Note: the PDK is modified. The flow below ran on IHP SG13G2 with a modified .lib file, in which the cells' delays, pin capacitances and power were randomly rescaled. The results are therefore not those of the original IHP SG13G2. The other PDK files (.lef, .gds, wire RC) are unchanged.

--- src/rtl/mme_pkg.sv ---
// rtl/mme_pkg.sv - shared FSM encoding and index-width helper for mme
package mme_pkg;

  typedef enum logic [2:0] {
    IDLE     = 3'd0,
    CONV_M   = 3'd1,
    CONV_ONE = 3'd2,
    SQR      = 3'd3,
    MUL      = 3'd4,
    FINAL    = 3'd5,
    DONE     = 3'd6
  } state_t;

  // Width of the exponent bit index; at least one bit so tiny N still builds.
  function automatic int idx_width(input int w);
    return (w > 2) ? $clog2(w) : 1;
  endfunction

endpackage

--- src/rtl/mmm.sv ---
// rtl/mmm.sv - Montgomery multiplier y = a*b*2^-N mod n with start/ready handshake
module mmm #(
  parameter int N = 32
) (
  input  logic         clk,
  input  logic         rn,
  input  logic         start,
  input  logic [N-1:0] a,
  input  logic [N-1:0] b,
  input  logic [N-1:0] n,
  output logic         ready,
  output logic [N-1:0] y
);

  // Radix-2 steps folded per clock; widths not divisible by 8 fall back to one step.
  localparam int K     = (N % 8 == 0) ? 8 : 1;
  localparam int STEPS = N / K;
  localparam int CW    = (STEPS > 1) ? $clog2(STEPS) : 1;

  logic [N-1:0]  a_q, b_q;
  logic [N:0]    t, t_step;
  logic [N+1:0]  sum;
  logic [N-1:0]  t_red;
  logic [CW-1:0] cnt;

  // K interleaved add/halve steps; t stays below 2n because n < 2^(N-1).
  always_comb begin
    t_step = t;
    sum    = '0;
    for (int k = 0; k < K; k++) begin
      sum = {1'b0, t_step} + (a_q[k] ? {2'b0, b_q} : '0);
      if (sum[0]) sum = sum + {2'b0, n};
      t_step = sum[N+1:1];
    end
    t_red = N'((t_step >= {1'b0, n}) ? t_step - {1'b0, n} : t_step);
  end

  // Latch operands on start, iterate STEPS cycles, publish reduced result.
  always_ff @(posedge clk or negedge rn) begin
    if (!rn) begin
      a_q   <= '0;
      b_q   <= '0;
      t     <= '0;
      cnt   <= '0;
      y     <= '0;
      ready <= 1'b1;
    end else if (ready) begin
      if (start) begin
        a_q   <= a;
        b_q   <= b;
        t     <= '0;
        cnt   <= '0;
        ready <= 1'b0;
      end
    end else begin
      t   <= t_step;
      a_q <= a_q >> K;
      cnt <= cnt + 1'b1;
      if (cnt == CW'(STEPS - 1)) begin
        y     <= t_red;
        ready <= 1'b1;
      end
    end
  end

endmodule

--- src/rtl/mme.sv ---
// rtl/mme.sv - modular exponentiation y = m^e mod n over one mmm (option: MME_SKIP_LZ_EN)
module mme
  import mme_pkg::*;
#(
  parameter int N = 32
) (
  input  logic         clk,
  input  logic         rn,
  input  logic         start,
  input  logic [N-1:0] m,
  input  logic [N-1:0] e,
  input  logic [N-1:0] n,
  input  logic [N-1:0] r2,
  output logic         ready,
  output logic [N-1:0] y
);

  localparam int IW = idx_width(N);
  localparam logic [N-1:0] ONE = N'(1);

  state_t        state, state_next;
  logic          waiting;
  logic [N-1:0]  m_q, e_q, r2_q, xb, acc, y_int;
  logic [IW-1:0] idx;
  logic          op_state, op_done;
  logic          mmm_start, mmm_ready;
  logic [N-1:0]  mmm_a, mmm_b, mmm_y;

  mmm #(.N(N)) u_mmm (
    .clk   (clk),
    .rn    (rn),
    .start (mmm_start),
    .a     (mmm_a),
    .b     (mmm_b),
    .n     (n),
    .ready (mmm_ready),
    .y     (mmm_y)
  );

`ifdef MME_SKIP_LZ_EN
  logic [IW-1:0] first_idx;
  // Highest set bit of the exponent; squarings above it would only square R mod n.
  always_comb begin
    first_idx = '0;
    for (int k = 0; k < N; k++) begin
      if (e_q[k]) first_idx = IW'(k);
    end
  end
`endif

  // Op states issue once, then wait for mmm; ready in the issue cycle is stale.
  assign op_state = (state == CONV_M) || (state == CONV_ONE) || (state == SQR) ||
                    (state == MUL) || (state == FINAL);
  assign op_done  = waiting && mmm_ready;

  // State register.
  always_ff @(posedge clk or negedge rn) begin
    if (!rn) state <= IDLE;
    else     state <= state_next;
  end

  // Next state (bit-index decision folded into capture edge), mmm operand mux and start pulse.
  always_comb begin
    state_next = state;
    mmm_a      = '0;
    mmm_b      = '0;
    mmm_start  = op_state && !waiting;
    case (state)
      IDLE:     if (start) state_next = CONV_M;
      CONV_M: begin
        mmm_a = m_q;
        mmm_b = r2_q;
        if (op_done) state_next = CONV_ONE;
      end
      CONV_ONE: begin
        mmm_a = ONE;
        mmm_b = r2_q;
`ifdef MME_SKIP_LZ_EN
        if (op_done) state_next = (e_q == '0) ? FINAL : SQR;
`else
        if (op_done) state_next = SQR;
`endif
      end
      SQR: begin
        mmm_a = acc;
        mmm_b = acc;
        if (op_done) state_next = e_q[idx] ? MUL : ((idx == '0) ? FINAL : SQR);
      end
      MUL: begin
        mmm_a = acc;
        mmm_b = xb;
        if (op_done) state_next = (idx == '0) ? FINAL : SQR;
      end
      FINAL: begin
        mmm_a = acc;
        mmm_b = ONE;
        if (op_done) state_next = DONE;
      end
      DONE:     state_next = IDLE;
      default:  state_next = IDLE;
    endcase
  end

  // Operand latch, issue/wait tracking, result capture and bit-index stepping.
  always_ff @(posedge clk or negedge rn) begin
    if (!rn) begin
      m_q     <= '0;
      e_q     <= '0;
      r2_q    <= '0;
      xb      <= '0;
      acc     <= '0;
      y_int   <= '0;
      idx     <= '0;
      waiting <= 1'b0;
      y       <= '0;
      ready   <= 1'b1;
    end else begin
      if (state == IDLE && start) begin
        m_q   <= m;
        e_q   <= e;
        r2_q  <= r2;
        ready <= 1'b0;
      end
      if (op_state) waiting <= !op_done;
      if (op_done) begin
        case (state)
          CONV_M: xb <= mmm_y;
          CONV_ONE: begin
            acc <= mmm_y;
`ifdef MME_SKIP_LZ_EN
            idx <= first_idx;
`else
            idx <= IW'(N - 1);
`endif
          end
          SQR: begin
            acc <= mmm_y;
            if (!e_q[idx] && idx != '0) idx <= idx - 1'b1;
          end
          MUL: begin
            acc <= mmm_y;
            if (idx != '0) idx <= idx - 1'b1;
          end
          FINAL:   y_int <= mmm_y;
          default: ;
        endcase
      end
      if (state == DONE) begin
        y     <= y_int;
        ready <= 1'b1;
      end
    end
  end

endmodule
--- config.mk ---
export PLATFORM = ihp-sg13g2
export DESIGN_NAME = mme
export DESIGN_NICKNAME = d
export VERILOG_FILES = /design/src/rtl/mme_pkg.sv /design/src/rtl/mmm.sv /design/src/rtl/mme.sv
export SDC_FILE = /design/constraint.sdc
export NUM_CORES = 2
export LEC_CHECK = 0
export BUFFER_PORTS_ARGS = -buffer_cell sg13g2_buf_4
export CELL_PAD_IN_SITES_DETAIL_PLACEMENT = 2
export CELL_PAD_IN_SITES_GLOBAL_PLACEMENT = 2
export CORE_UTILIZATION = 30
export DETAILED_ROUTE_END_ITERATION = 8
export LIB_FILES = /design/modified/sg13g2_stdcell_typ_1p20V_25C.lib
export PLACE_DENSITY = 0.68
export SETUP_SLACK_MARGIN = 0.2
export SLEW_MARGIN = 10
export SYNTH_ARGS = -nofsm -noshare
export SYNTH_HDL_FRONTEND = slang
export SYNTH_HIERARCHICAL = 1
export SYNTH_SLANG_ARGS = --single-unit
--- constraint.sdc ---
create_clock -name clk -period 15.2 [get_ports clk]
set_input_delay 0 -clock clk [delete_from_list [all_inputs] [get_ports clk]]
set_output_delay 0 -clock clk [all_outputs]
set_load 0.01 [all_outputs]
--- ihp-sg13g2_excerpts/config.mk ---
# Some lines of ihp-sg13g2/config.mk
# The design's config.mk overrides what is set with ?=.
export DONT_USE_CELLS += \
sg13g2_lgcp_1 \
sg13g2_sighold \
sg13g2_slgcp_1 \
sg13g2_dfrbp_2
export IO_PLACER_V ?= Metal2
export IO_PLACER_H ?= Metal3
export CORE_MARGIN ?= 17.5
export PLACE_DENSITY ?= 0.65
export MIN_ROUTING_LAYER    ?= Metal2
export MAX_ROUTING_LAYER    ?= Metal5
--- ihp-sg13g2_excerpts/tech.lef ---
# Some lines of ihp-sg13g2/lef/sg13g2_tech.lef
LAYER Metal2
  TYPE ROUTING ;
  DIRECTION VERTICAL ;
  PITCH 0.48 ;
  WIDTH 0.20 ;
END Metal2
LAYER Metal3
  TYPE ROUTING ;
  DIRECTION HORIZONTAL ;
  PITCH 0.42 ;
  WIDTH 0.20 ;
END Metal3
LAYER Metal4
  TYPE ROUTING ;
  DIRECTION VERTICAL ;
  PITCH 0.48 ;
  WIDTH 0.20 ;
END Metal4
LAYER Metal5
  TYPE ROUTING ;
  DIRECTION HORIZONTAL ;
  PITCH 0.42 ;
  WIDTH 0.20 ;
END Metal5
# Some lines of ihp-sg13g2/lef/sg13g2_stdcell.lef
SITE CoreSite
  CLASS CORE ;
  SIZE 0.48 BY 3.78 ;
END CoreSite
--- ihp-sg13g2_excerpts/setRC.tcl ---
# Some lines of ihp-sg13g2/setRC.tcl
# Resistance in kohm and capacitance in pF, per um of wire. Final timing uses extracted values instead.
set_layer_rc -layer Metal2 -resistance 2.53519E-03 -capacitance 1.69121E-04
set_layer_rc -layer Metal3 -resistance 1.54329E-03 -capacitance 1.82832E-04
set_layer_rc -layer Metal4 -resistance 6.31424E-04 -capacitance 1.66454E-04
set_layer_rc -layer Metal5 -resistance 6.84051E-04 -capacitance 8.57431E-05
set_wire_rc -signal -resistance 2.07259E-03 -capacitance 1.73072E-04
set_wire_rc -clock -resistance 2.48603E-03 -capacitance 1.44812E-04
--- ihp-sg13g2_excerpts/modified/cells.lib ---
/* modified .lib: these are not the original PDK's values */
/* An excerpt, not the whole library; the values are the modified ones that the flow read. Cells:
   for some kinds of gate, the type with the most total area after synthesis. It also covers part of
   the worst setup path after synthesis. Delay tables are given for some arcs of that path, cut to
   the rows and columns near its slews and loads. Of an arc's conditions, only those that set its
   delay on the path are kept. The other tables are samples, cut to their first index points.
   Everything else is left out. */
/* /design/modified/sg13g2_stdcell_typ_1p20V_25C.lib (modified) */
library (sg13g2_stdcell_typ_1p20V_25C) {
  delay_model : table_lookup;
  capacitive_load_unit (1,pf);
  leakage_power_unit : "1pW";
  time_unit : "1ns";
  voltage_unit : "1V";
  nom_voltage : 1.2;
  power_lut_template (POWER_7x7ds1) {
    variable_1 : input_transition_time;
    variable_2 : total_output_net_capacitance;
  }
  lu_table_template (TIMING_DELAY_7x7ds1) {
    variable_1 : input_net_transition;
    variable_2 : total_output_net_capacitance;
  }
  power_lut_template (passive_POWER_7x1ds1) {
    variable_1 : input_transition_time;
  }
  cell (sg13g2_a21oi_1) {
    area : 9.072;
    cell_leakage_power : 141.951;
    pin (Y) {
      direction : "output";
      function : "!((A1*A2)+B1)";
      max_capacitance : 0.3;
    }
    pin (A1) {
      direction : "input";
      capacitance : 0.00313448;
    }
    pin (A2) {
      direction : "input";
      capacitance : 0.00317147;
    }
    pin (B1) {
      direction : "input";
      capacitance : 0.00299342;
    }
  }
  cell (sg13g2_a22oi_1) {
    area : 10.8486;
    pin (Y) {
      direction : "output";
      function : "!((A1*A2)+(B1*B2))";
      max_capacitance : 0.3;
      timing () {
        related_pin : "B1";
        timing_sense : negative_unate;
        timing_type : combinational;
        when : "(A1 * !A2)";
        cell_fall (TIMING_DELAY_7x7ds1) {
          index_1 ("0.0186, 0.0966");
          index_2 ("0.001, 0.0234");
          values ( \
            "0.02986, 0.100717", \
            "0.0494562, 0.129029" \
          );
        }
      }
    }
    pin (A1) {
      direction : "input";
      capacitance : 0.00322775;
    }
    pin (A2) {
      direction : "input";
      capacitance : 0.00321952;
    }
    pin (B1) {
      direction : "input";
      capacitance : 0.00315938;
    }
    pin (B2) {
      direction : "input";
      capacitance : 0.00313601;
    }
  }
  cell (sg13g2_and2_1) {
    area : 9.072;
    cell_leakage_power : 155.499;
    pin (X) {
      direction : "output";
      function : "(A*B)";
      max_capacitance : 0.3;
    }
    pin (A) {
      direction : "input";
      capacitance : 0.00277139;
    }
    pin (B) {
      direction : "input";
      capacitance : 0.00276437;
    }
  }
  cell (sg13g2_and2_2) {
    area : 10.8864;
    pin (X) {
      direction : "output";
      function : "(A*B)";
      max_capacitance : 0.6;
      timing () {
        related_pin : "B";
        timing_sense : positive_unate;
        timing_type : combinational;
        cell_rise (TIMING_DELAY_7x7ds1) {
          index_1 ("0.0186, 0.0966");
          index_2 ("0.001, 0.0468");
          values ( \
            "0.0647863, 0.123164", \
            "0.0899895, 0.148896" \
          );
        }
      }
    }
    pin (A) {
      direction : "input";
      capacitance : 0.00276712;
    }
    pin (B) {
      direction : "input";
      capacitance : 0.00278301;
    }
  }
  cell (sg13g2_buf_1) {
    area : 7.2576;
    cell_leakage_power : 146.722;
    pin (X) {
      direction : "output";
      function : "A";
      max_capacitance : 0.3;
    }
    pin (A) {
      direction : "input";
      capacitance : 0.00196915;
    }
  }
  cell (sg13g2_buf_8) {
    area : 23.5872;
    pin (X) {
      direction : "output";
      function : "A";
      max_capacitance : 2.4;
      timing () {
        related_pin : "A";
        timing_sense : positive_unate;
        timing_type : combinational;
        cell_fall (TIMING_DELAY_7x7ds1) {
          index_1 ("0.0186, 0.0966");
          index_2 ("0.001, 0.1872");
          values ( \
            "0.044759, 0.0912946", \
            "0.0711406, 0.118535" \
          );
        }
      }
    }
    pin (A) {
      direction : "input";
      capacitance : 0.00745223;
    }
  }
  cell (sg13g2_dfrbpq_1) {
    area : 48.9888;
    cell_leakage_power : 474.78;
    pin (Q) {
      direction : "output";
      function : "IQ";
      max_capacitance : 0.3;
      timing () {
        related_pin : "CLK";
        timing_sense : non_unate;
        timing_type : rising_edge;
        cell_rise (TIMING_DELAY_7x7ds1) {
          index_1 ("0.0186, 0.0966, 0.174");
          index_2 ("0.001, 0.0234, 0.039");
          values ( \
            "0.0969134, 0.137365, 0.164221", \
            "0.120207, 0.161015, 0.187943", \
            "0.136122, 0.176855, 0.203776" \
          );
        }
      }
    }
    pin (CLK) {
      direction : "input";
      capacitance : 0.00326822;
      internal_power () {
        rise_power (passive_POWER_7x1ds1) {
          index_1 ("0.0186, 0.0966");
          values ( \
            "0.00950025, 0.00916803" \
          );
        }
      }
    }
    pin (D) {
      direction : "input";
      capacitance : 0.00167515;
    }
    pin (RESET_B) {
      direction : "input";
      capacitance : 0.00600226;
    }
    ff (IQ,IQN) {
      clear : "RESET_B'";
      clocked_on : "CLK";
      next_state : "D";
    }
  }
  cell (sg13g2_inv_1) {
    area : 5.4432;
    cell_leakage_power : 51.0326;
    pin (Y) {
      direction : "output";
      function : "!(A)";
      max_capacitance : 0.3;
      timing () {
        related_pin : "A";
        timing_sense : negative_unate;
        timing_type : combinational;
        cell_rise (TIMING_DELAY_7x7ds1) {
          index_1 ("0.0186, 0.0966, 0.174");
          index_2 ("0.001, 0.0234, 0.039");
          values ( \
            "0.0156292, 0.0645216, 0.0973841", \
            "0.0302734, 0.096808, 0.13098", \
            "0.0375891, 0.122383, 0.16054" \
          );
        }
      }
    }
    pin (A) {
      direction : "input";
      capacitance : 0.00246601;
    }
  }
  cell (sg13g2_mux2_1) {
    area : 18.144;
    cell_leakage_power : 199.535;
    pin (X) {
      direction : "output";
      function : "(!S*A0)+(S*A1)";
      max_capacitance : 0.3;
      internal_power () {
        related_pin : "S";
        rise_power (POWER_7x7ds1) {
          index_1 ("0.0186, 0.0966, 0.174");
          index_2 ("0.001, 0.0234");
          values ( \
            "0.00962138, 0.0100248", \
            "0.00952456, 0.00990753", \
            "0.00949148, 0.00979941" \
          );
        }
      }
    }
    pin (A0) {
      direction : "input";
      capacitance : 0.00286397;
    }
    pin (A1) {
      direction : "input";
      capacitance : 0.00297115;
    }
    pin (S) {
      direction : "input";
      capacitance : 0.00520182;
    }
  }
  cell (sg13g2_mux2_2) {
    area : 19.9584;
    pin (X) {
      direction : "output";
      function : "(!S*A0)+(S*A1)";
      max_capacitance : 0.6;
      timing () {
        related_pin : "S";
        timing_sense : negative_unate;
        timing_type : combinational;
        when : "(A0 * !A1)";
        cell_fall (TIMING_DELAY_7x7ds1) {
          index_1 ("0.0186, 0.0966, 0.174, 0.3294");
          index_2 ("0.001, 0.0468, 0.078");
          values ( \
            "0.156761, 0.233783, 0.271058", \
            "0.189451, 0.26672, 0.303803", \
            "0.210332, 0.28741, 0.324657", \
            "0.240361, 0.317397, 0.354456" \
          );
        }
      }
    }
    pin (A0) {
      direction : "input";
      capacitance : 0.00285524;
    }
    pin (A1) {
      direction : "input";
      capacitance : 0.00296153;
    }
    pin (S) {
      direction : "input";
      capacitance : 0.00519345;
    }
  }
  cell (sg13g2_nand2_1) {
    area : 7.2576;
    cell_leakage_power : 52.8096;
    pin (Y) {
      direction : "output";
      function : "!(A*B)";
      max_capacitance : 0.3;
    }
    pin (A) {
      direction : "input";
      capacitance : 0.00259734;
    }
    pin (B) {
      direction : "input";
      capacitance : 0.00268031;
    }
  }
  cell (sg13g2_nand3_1) {
    area : 9.072;
    pin (Y) {
      direction : "output";
      function : "!(A*B*C)";
      max_capacitance : 0.3;
      timing () {
        related_pin : "B";
        timing_sense : negative_unate;
        timing_type : combinational;
        cell_rise (TIMING_DELAY_7x7ds1) {
          index_1 ("0.0186, 0.0966, 0.174");
          index_2 ("0.001, 0.0234");
          values ( \
            "0.0236298, 0.0744762", \
            "0.0456376, 0.109138", \
            "0.0577042, 0.137124" \
          );
        }
      }
    }
    pin (A) {
      direction : "input";
      capacitance : 0.00259179;
    }
    pin (B) {
      direction : "input";
      capacitance : 0.00270854;
    }
    pin (C) {
      direction : "input";
      capacitance : 0.00268125;
    }
  }
  cell (sg13g2_nor2_1) {
    area : 7.2576;
    cell_leakage_power : 96.1913;
    pin (Y) {
      direction : "output";
      function : "!(A+B)";
      max_capacitance : 0.3;
      timing () {
        related_pin : "A";
        timing_sense : negative_unate;
        timing_type : combinational;
        cell_rise (TIMING_DELAY_7x7ds1) {
          index_1 ("0.0186, 0.0966");
          index_2 ("0.001, 0.0234");
          values ( \
            "0.0322999, 0.133146", \
            "0.0505202, 0.157111" \
          );
        }
      }
    }
    pin (A) {
      direction : "input";
      capacitance : 0.00367922;
    }
    pin (B) {
      direction : "input";
      capacitance : 0.00353206;
    }
  }
  cell (sg13g2_o21ai_1) {
    area : 9.072;
    cell_leakage_power : 155.767;
    pin (Y) {
      direction : "output";
      function : "!((A1+A2)*B1)";
      max_capacitance : 0.3;
      timing () {
        related_pin : "A1";
        timing_sense : negative_unate;
        timing_type : combinational;
        cell_rise (TIMING_DELAY_7x7ds1) {
          index_1 ("0.0186, 0.0966");
          index_2 ("0.001, 0.0234");
          values ( \
            "0.0427786, 0.143121", \
            "0.0610229, 0.16386" \
          );
        }
      }
    }
    pin (A1) {
      direction : "input";
      capacitance : 0.00380985;
    }
    pin (A2) {
      direction : "input";
      capacitance : 0.00377488;
    }
    pin (B1) {
      direction : "input";
      capacitance : 0.00362688;
    }
  }
  cell (sg13g2_or3_1) {
    area : 12.7008;
    cell_leakage_power : 128.019;
    pin (X) {
      direction : "output";
      function : "(A+B+C)";
      max_capacitance : 0.3;
      timing () {
        related_pin : "B";
        timing_sense : positive_unate;
        timing_type : combinational;
        cell_fall (TIMING_DELAY_7x7ds1) {
          index_1 ("0.0186, 0.0966, 0.174");
          index_2 ("0.001, 0.0234");
          values ( \
            "0.0794263, 0.125918", \
            "0.0968886, 0.143547", \
            "0.109845, 0.157484" \
          );
        }
      }
    }
    pin (A) {
      direction : "input";
      capacitance : 0.00264611;
    }
    pin (B) {
      direction : "input";
      capacitance : 0.00257818;
    }
    pin (C) {
      direction : "input";
      capacitance : 0.00245114;
    }
  }
  cell (sg13g2_xnor2_1) {
    area : 14.5152;
    cell_leakage_power : 118.808;
    pin (Y) {
      direction : "output";
      function : "!(A^B)";
      max_capacitance : 0.3;
      internal_power () {
        related_pin : "B";
        rise_power (POWER_7x7ds1) {
          index_1 ("0.0186, 0.0966, 0.174");
          index_2 ("0.001, 0.0234, 0.039");
          values ( \
            "0.00548872, 0.0054659, 0.00534138", \
            "0.00525605, 0.00536483, 0.0053384", \
            "0.0052599, 0.00537445, 0.00533651" \
          );
        }
      }
    }
    pin (A) {
      direction : "input";
      capacitance : 0.00522826;
    }
    pin (B) {
      direction : "input";
      capacitance : 0.00473213;
    }
  }
  cell (sg13g2_xor2_1) {
    area : 14.5152;
    pin (X) {
      direction : "output";
      function : "(A^B)";
      max_capacitance : 0.3;
      timing () {
        related_pin : "B";
        timing_sense : positive_unate;
        timing_type : combinational;
        when : "!A";
        cell_rise (TIMING_DELAY_7x7ds1) {
          index_1 ("0.0186, 0.0966");
          index_2 ("0.001, 0.0234, 0.039");
          values ( \
            "0.0591385, 0.160644, 0.230851", \
            "0.083879, 0.1871, 0.257903" \
          );
        }
      }
      timing () {
        related_pin : "B";
        timing_sense : non_unate;
        timing_type : combinational;
        cell_rise (TIMING_DELAY_7x7ds1) {
          index_1 ("0.0186, 0.0966");
          index_2 ("0.001, 0.0234, 0.039");
          values ( \
            "0.0398035, 0.144662, 0.215905", \
            "0.0605995, 0.170085, 0.241681" \
          );
        }
      }
    }
    pin (A) {
      direction : "input";
      capacitance : 0.0053431;
    }
    pin (B) {
      direction : "input";
      capacitance : 0.00477612;
    }
  }
}
The following results are with the modified .lib, not the original.
# [The excerpt's cells in the synthesized netlist]
[synth_cell_usage] lib_cell="dfrbpq_1" n=366 area_um2=17929.9
[synth_cell_usage] lib_cell="xnor2_1" n=571 area_um2=8288.2
[synth_cell_usage] lib_cell="mux2_1" n=411 area_um2=7457.2
[synth_cell_usage] lib_cell="nand2_1" n=965 area_um2=7003.6
[synth_cell_usage] lib_cell="o21ai_1" n=757 area_um2=6867.5
[synth_cell_usage] lib_cell="nor2_1" n=735 area_um2=5334.3
[synth_cell_usage] lib_cell="a21oi_1" n=572 area_um2=5189.2
[synth_cell_usage] lib_cell="buf_1" n=645 area_um2=4681.2
[synth_cell_usage] lib_cell="nand3_1" n=416 area_um2=3774.0
[synth_cell_usage] lib_cell="xor2_1" n=178 area_um2=2583.7
[synth_cell_usage] lib_cell="a22oi_1" n=189 area_um2=2050.4
[synth_cell_usage] lib_cell="and2_1" n=187 area_um2=1696.5
[synth_cell_usage] lib_cell="or3_1" n=109 area_um2=1384.4
[synth_cell_usage] lib_cell="inv_1" n=192 area_um2=1045.1
[synth_cell_usage] lib_cell="buf_8" n=33 area_um2=778.4
[synth_cell_usage] lib_cell="mux2_2" n=2 area_um2=39.9
[synth_cell_usage] lib_cell="and2_2" n=2 area_um2=21.8
[synth_cell_usage] lib_cell="types not in the excerpt (26)" n=2412 area_um2=28315.5
[synth_cell_usage] lib_cell="all cells" n=8742 area_um2=104440.6

# [Cell delays on the worst setup path before layout]
# OpenSTA, ideal clock, no wires.
[synth_path_start] path_type="reg2reg" launch_clk_at_ns=0.0000
[synth_arcs] lib_cell="dfrbpq_1" pins="CLK to Q" edges="rise to rise" in_slew_ns=0.0000 fanout=1 output_load_pF=0.0151 arc_delay_ns=0.1167 t_out_ns=0.1167
[synth_arcs] lib_cell="buf_16" pins="A to X" edges="rise to rise" in_slew_ns=0.0442 fanout=10 output_load_pF=0.0322 arc_delay_ns=0.0529 t_out_ns=0.1696
[synth_arcs] lib_cell="and2_2" pins="B to X" edges="rise to rise" in_slew_ns=0.0164 fanout=1 output_load_pF=0.0076 arc_delay_ns=0.0725 t_out_ns=0.2421
[synth_arcs] lib_cell="buf_8" pins="A to X" edges="rise to rise" in_slew_ns=0.0259 fanout=3 output_load_pF=0.0110 arc_delay_ns=0.0450 t_out_ns=0.2870
[synth_arcs] lib_cell="mux2_2" pins="S to X" edges="rise to fall" in_slew_ns=0.0138 fanout=1 output_load_pF=0.0073 arc_delay_ns=0.1654 t_out_ns=0.4525
[synth_arcs] lib_cell="buf_8" pins="A to X" edges="fall to fall" in_slew_ns=0.0423 fanout=4 output_load_pF=0.0199 arc_delay_ns=0.0575 t_out_ns=0.5100
[synth_arcs] lib_cell="xor2_1" pins="B to X" edges="fall to rise" in_slew_ns=0.0169 fanout=3 output_load_pF=0.0157 arc_delay_ns=0.1083 t_out_ns=0.6183
[synth_arcs] lib_cell="mux2_2" pins="S to X" edges="rise to fall" in_slew_ns=0.1241 fanout=1 output_load_pF=0.0073 arc_delay_ns=0.2075 t_out_ns=0.8258
[synth_arcs] lib_cell="buf_8" pins="A to X" edges="fall to fall" in_slew_ns=0.0422 fanout=3 output_load_pF=0.0164 arc_delay_ns=0.0566 t_out_ns=0.8824
[synth_arcs] lib_cell="or3_1" pins="B to X" edges="fall to fall" in_slew_ns=0.0160 fanout=1 output_load_pF=0.0073 arc_delay_ns=0.0920 t_out_ns=0.9744
[synth_arcs] lib_cell="buf_8" pins="A to X" edges="fall to fall" in_slew_ns=0.0295 fanout=5 output_load_pF=0.0145 arc_delay_ns=0.0518 t_out_ns=1.0262
[synth_arcs] lib_cell="nand3_1" pins="B to Y" edges="fall to rise" in_slew_ns=0.0152 fanout=1 output_load_pF=0.0023 arc_delay_ns=0.0256 t_out_ns=1.0519
[synth_arcs] lib_cell="[... 104 more ...]"
[synth_arcs] lib_cell="nand3_1" pins="B to Y" edges="rise to fall" in_slew_ns=0.0259 fanout=1 output_load_pF=0.0031 arc_delay_ns=0.0549 t_out_ns=9.1026
[synth_arcs] lib_cell="a21oi_1" pins="A2 to Y" edges="fall to rise" in_slew_ns=0.0462 fanout=1 output_load_pF=0.0048 arc_delay_ns=0.0667 t_out_ns=9.1694
[synth_arcs] lib_cell="xor2_1" pins="B to X" edges="rise to rise" in_slew_ns=0.0525 fanout=1 output_load_pF=0.0034 arc_delay_ns=0.0806 t_out_ns=9.2500
[synth_arcs] lib_cell="buf_4" pins="A to X" edges="rise to rise" in_slew_ns=0.0485 fanout=6 output_load_pF=0.0174 arc_delay_ns=0.0712 t_out_ns=9.3212
[synth_arcs] lib_cell="nand3b_1" pins="A_N to Y" edges="rise to rise" in_slew_ns=0.0254 fanout=1 output_load_pF=0.0033 arc_delay_ns=0.0516 t_out_ns=9.3728
[synth_arcs] lib_cell="a22oi_1" pins="B1 to Y" edges="rise to fall" in_slew_ns=0.0325 fanout=2 output_load_pF=0.0084 arc_delay_ns=0.0573 t_out_ns=9.4301
[synth_arcs] lib_cell="o21ai_1" pins="A1 to Y" edges="fall to rise" in_slew_ns=0.0572 fanout=1 output_load_pF=0.0034 arc_delay_ns=0.0625 t_out_ns=9.4926
[synth_arcs] lib_cell="buf_4" pins="A to X" edges="rise to rise" in_slew_ns=0.0466 fanout=3 output_load_pF=0.0302 arc_delay_ns=0.0780 t_out_ns=9.5706
[synth_arcs] lib_cell="buf_16" pins="A to X" edges="rise to rise" in_slew_ns=0.0339 fanout=10 output_load_pF=0.0268 arc_delay_ns=0.0486 t_out_ns=9.6192
[synth_arcs] lib_cell="nand3_1" pins="A to Y" edges="rise to fall" in_slew_ns=0.0152 fanout=1 output_load_pF=0.0047 arc_delay_ns=0.0522 t_out_ns=9.6714
[synth_arcs] lib_cell="xor2_1" pins="B to X" edges="fall to fall" in_slew_ns=0.0509 fanout=1 output_load_pF=0.0036 arc_delay_ns=0.0797 t_out_ns=9.7512
[synth_arcs] lib_cell="o21ai_1" pins="A2 to Y" edges="fall to rise" in_slew_ns=0.0420 fanout=1 output_load_pF=0.0017 arc_delay_ns=0.0461 t_out_ns=9.7973
[synth_capture] t_arrival_ns=9.7973 required_ns=15.1247 slack_ns=5.3274

The following results are with the modified .lib, not the original.
==> metrics.md <==
| Metric | Value |
|---|---|
| Skew final | `16.2 ps` |
| Crit Path Class | `reg2reg` |
| Synthesized net count | `8,873` |
| Relative slew slack | `0.539` |
| Status | `complete, no violations` |
| Critical Path End | `u_mmm/y[26]$_DFFE_PN0P_` |
| Type of origin of the critical path | `register` |
| Largest net degree at the start of global routing | `9` |
| Via/cell ratio | `a little over 7` |
| FF+latch count, synth | `~370` |
| Hold Violations, Final | `0` |
| Hold Path Class | `in2async` |
| Die X | `625 µm` |
| Htree depth | `3` |
| Prevailing post-synth register cell | `dfrbpq_1` |
| Nets | `8,604` |
| Slowest cell delay on critical path | `500 ps` |
| Final hold slack | `86.2 ps` |
| Pre-antenna DRT Iters | `5` |
| R2R cell count | `between 90 and 100` |
| DIE AREA | `slightly below 400,000 µm²` |
| Placed cell area | `slightly below 100,000 µm²` |
| Core ar. | `345,000 µm²` |
| CP Max Fanout | `8` |
| Clock sinks | `around 370` |
| CP required | `between 15,000 and 20,000 ps` |
| Type of destination of the critical path | `register` |
| Routed vias | `61,600` |
| CTS tree | `done` |
| Cell Area, Synth | `between 100,000 and 150,000 µm²` |
| Die Y-Extent | `625 µm` |
| Max-fanout violation count | `0` |
| Setup TNS | `0 ps` |
| DP Worst Slack | `1340 ps` |
| Initial antenna violation count | `6` |
| DPL Wire Length | `between 200,000 and 300,000 µm` |
| Cell mode on critical path | `o21ai_1` |
| RSZ-0062 raised after global routing | `no` |
| CP max-delay cell | `nor4_1` |
| CTS root buf | `buf_16` |
| Total grt overflow | `0` |
| Vias in the first global route | `63,200` |
| Number of DRC markers in iteration 0 | `3,842` |
| CP Launch Point | `u_mmm/t[0]$_DFFE_PN0P_` |
| Mapped Cells | `~8,700` |
| Crit path DAT | `13,860 ps` |
| Fin crit share | `0.904` |
| Routed wl Metal3 | `~140,000 µm` |
| Share of cells above drive strength 1 | `0.0452` |
| Crit Reg-Reg Endpoint | `u_mmm/y[26]$_DFFE_PN0P_` |
| Clock buffer depth | `3` |
| Most frequent cells after synthesis | `nand2_1 (965), o21ai_1 (757), nor2_1 (735), buf_1 (645), a21oi_1 (572)` |
| Most frequent cell after synthesis | `nand2_1` |
| MaxCap Viol Count | `0` |
| DRC | `0` |
| Sequential fraction of the synthesis area | `0.172` |
| Row cnt | `155` |
| PortBufs | `about 160` |
| Synthesis-to-finish area growth | `-0.912%` |
| Post-synth top area share | `0.172` |
| Final WS setup | `between 1000 and 1500 ps` |
| Initial core utilization | `0.302` |
| Worst-Margin Slew | `1160 ps` |
| Routed Antenna Nets | `0` |
| Routability-driven placement congestion ratio | `between 0.4 and 0.5` |
| Metal4 WL | `about 11,000 µm` |
| Final WL | `between 300,000 and 400,000 µm` |
| Yosys Warn Count | `4` |
| Crit path time final | `13,750 ps` |
| # Taps | `0` |
| Fmax | `72.8 MHz` |
| Io pins | `164` |
| Reg2Reg Setup Slack | `1450 ps` |
| Final Max Tran Viols | `0` |
| Mean Syn Cell Area | `11.9 µm²` |
| Reg clk slew, reported paths | `20 ps` |
| DR top layer | `Metal5` |
| R2R Path Start | `u_mmm/t[0]$_DFFE_PN0P_` |
| Setup-failing EPs final | `0` |
| DR WL/cell | `39.0 µm` |
| First-pass GRT wire length | `490,000 µm` |
| GR Util All Layers | `0.105` |
| TritonCTS buffer count | `55` |
| Cell accounting for the most synthesized area | `dfrbpq_1` |
| Routed Metal2 length | `179,000 µm` |
| Post-route cell area | `103,000 µm²` |
| Worst skew pair latency | `200 ps` |
| Synth cell types | `43` |
| Top cells by area, synth | `dfrbpq_1 (17%), xnor2_1 (7.9%), mux2_1 (7.1%)` |
## how the worst min path moves through the flow
| stage | depth (start not counted) | startpoint | endpoint |
|---|---|---|---|
| 2_1_floorplan | 0 | rn | acc[0]$_DFFE_PN0P_ |
| 3_3_place_gp | 1 | y[26]$_DFFE_PN0P_ | y[26] |
| 3_5_place_dp | 1 | y[12]$_DFFE_PN0P_ | y[12] |
| 4_1_cts | 6 | start | state[0]$_DFFE_PN0P_ |
| 5_1_grt | 2 | rn | e_q[30]$_DFFE_PN0P_ |
| 6_report | 2 | rn | e_q[30]$_DFFE_PN0P_ |
## critical path, delay by kind of cell, from the launching register on
| kind | cells | cell delay, ps |
|---|---|---|
| DFF | 1 | 120 |
| AOI/OAI and AO/OA | 38 | 5280 |
| muxes | 4 | 740 |
| xor gates and xnor gates | 14 | 2290 |
| buffers and inverters | 8 | 890 |
| and+or+nand+nor | 34 | 4300 |
## cells in the final DEF (no fill, tap or decap), types with 70 or more instances in the layout
master / synthesis / routed
nand2_1: 965 / 965
o21ai_1: 757 / 757
nor2_1: 735 / 735
buf_1: 645 / 734
a21oi_1: 572 / 572
xnor2_1: 571 / 571
nand3_1: 416 / 416
mux2_1: 411 / 411
dfrbpq_1: 366 / 366
nor3_1: 298 / 298
a21o_1: 224 / 224
a221oi_1: 210 / 210
inv_1: 192 / 192
a22oi_1: 189 / 189
and2_1: 187 / 187
nand4_1: 181 / 181
xor2_1: 178 / 178
buf_4: 253 / 165
nor4_1: 145 / 145
and3_1: 127 / 127
or3_1: 109 / 109
or2_1: 104 / 104
dlygate4sd3_1: 0 / 96
nand2b_1: 87 / 87
and4_1: 70 / 70
## stage by stage
step | util | instances
after detailed placement | 0.287 | 8305
after global placement | 0.287 | 8305
after global routing | 0.300 | 8475
final | 0.300 | 8476
after CTS | 0.299 | 8460
after floorplan | - | 8742
## layout make-up
class,count,area [µm²]
repair buffers,997,9300
clock buffers,59,2610
multi-input cells,6856,72600
inverters,197,1080
flip-flops and latches,366,17900
fillers,25200,242000
diodes,1,5.44
## registers in the layout, indices dropped and copies added, names as in the netlist, 2 cells and up
name,flops
u_mmm/cnt,2
r2_q,32
state,3
u_mmm/b_q,32
u_mmm/t,33
y,32
u_mmm/a_q,32
xb,32
m_q,32
u_mmm/y,32
y_int,32
idx,5
acc,32
e_q,32
## timing repair
action                                 CTS  global route
endpoints found under the hold margin   96             0
setup endpoints to repair                0            30
hold buffers                            96             0
resized for setup                        0             0
setup buffers                            0            15
## logic make-up (layout without fill, tap and decap cells)
group,count (synthesis),in the layout,synth area share
AO/OA/AOI/OAI,2001,2001,0.198
XOR/XNOR,749,749,0.104
buffers and inverters,1520,1253,0.134
flip-flops,366,366,0.172
other,0,1,0
multiplexers,417,417,0.0732
AND/OR/NAND/NOR,3689,3689,0.319
## routing by layer
layer | vias up | GRT usage
Metal4 | 24 | 0.00237
Metal3 | 1440 | 0.161
Metal5 | - | 0.0000260
Metal1 | 29800 | -
Metal2 | 30300 | 0.266
Power is not shown: default switching activity piles up to over one toggle a cycle in this logic, so the estimate is an artifact.
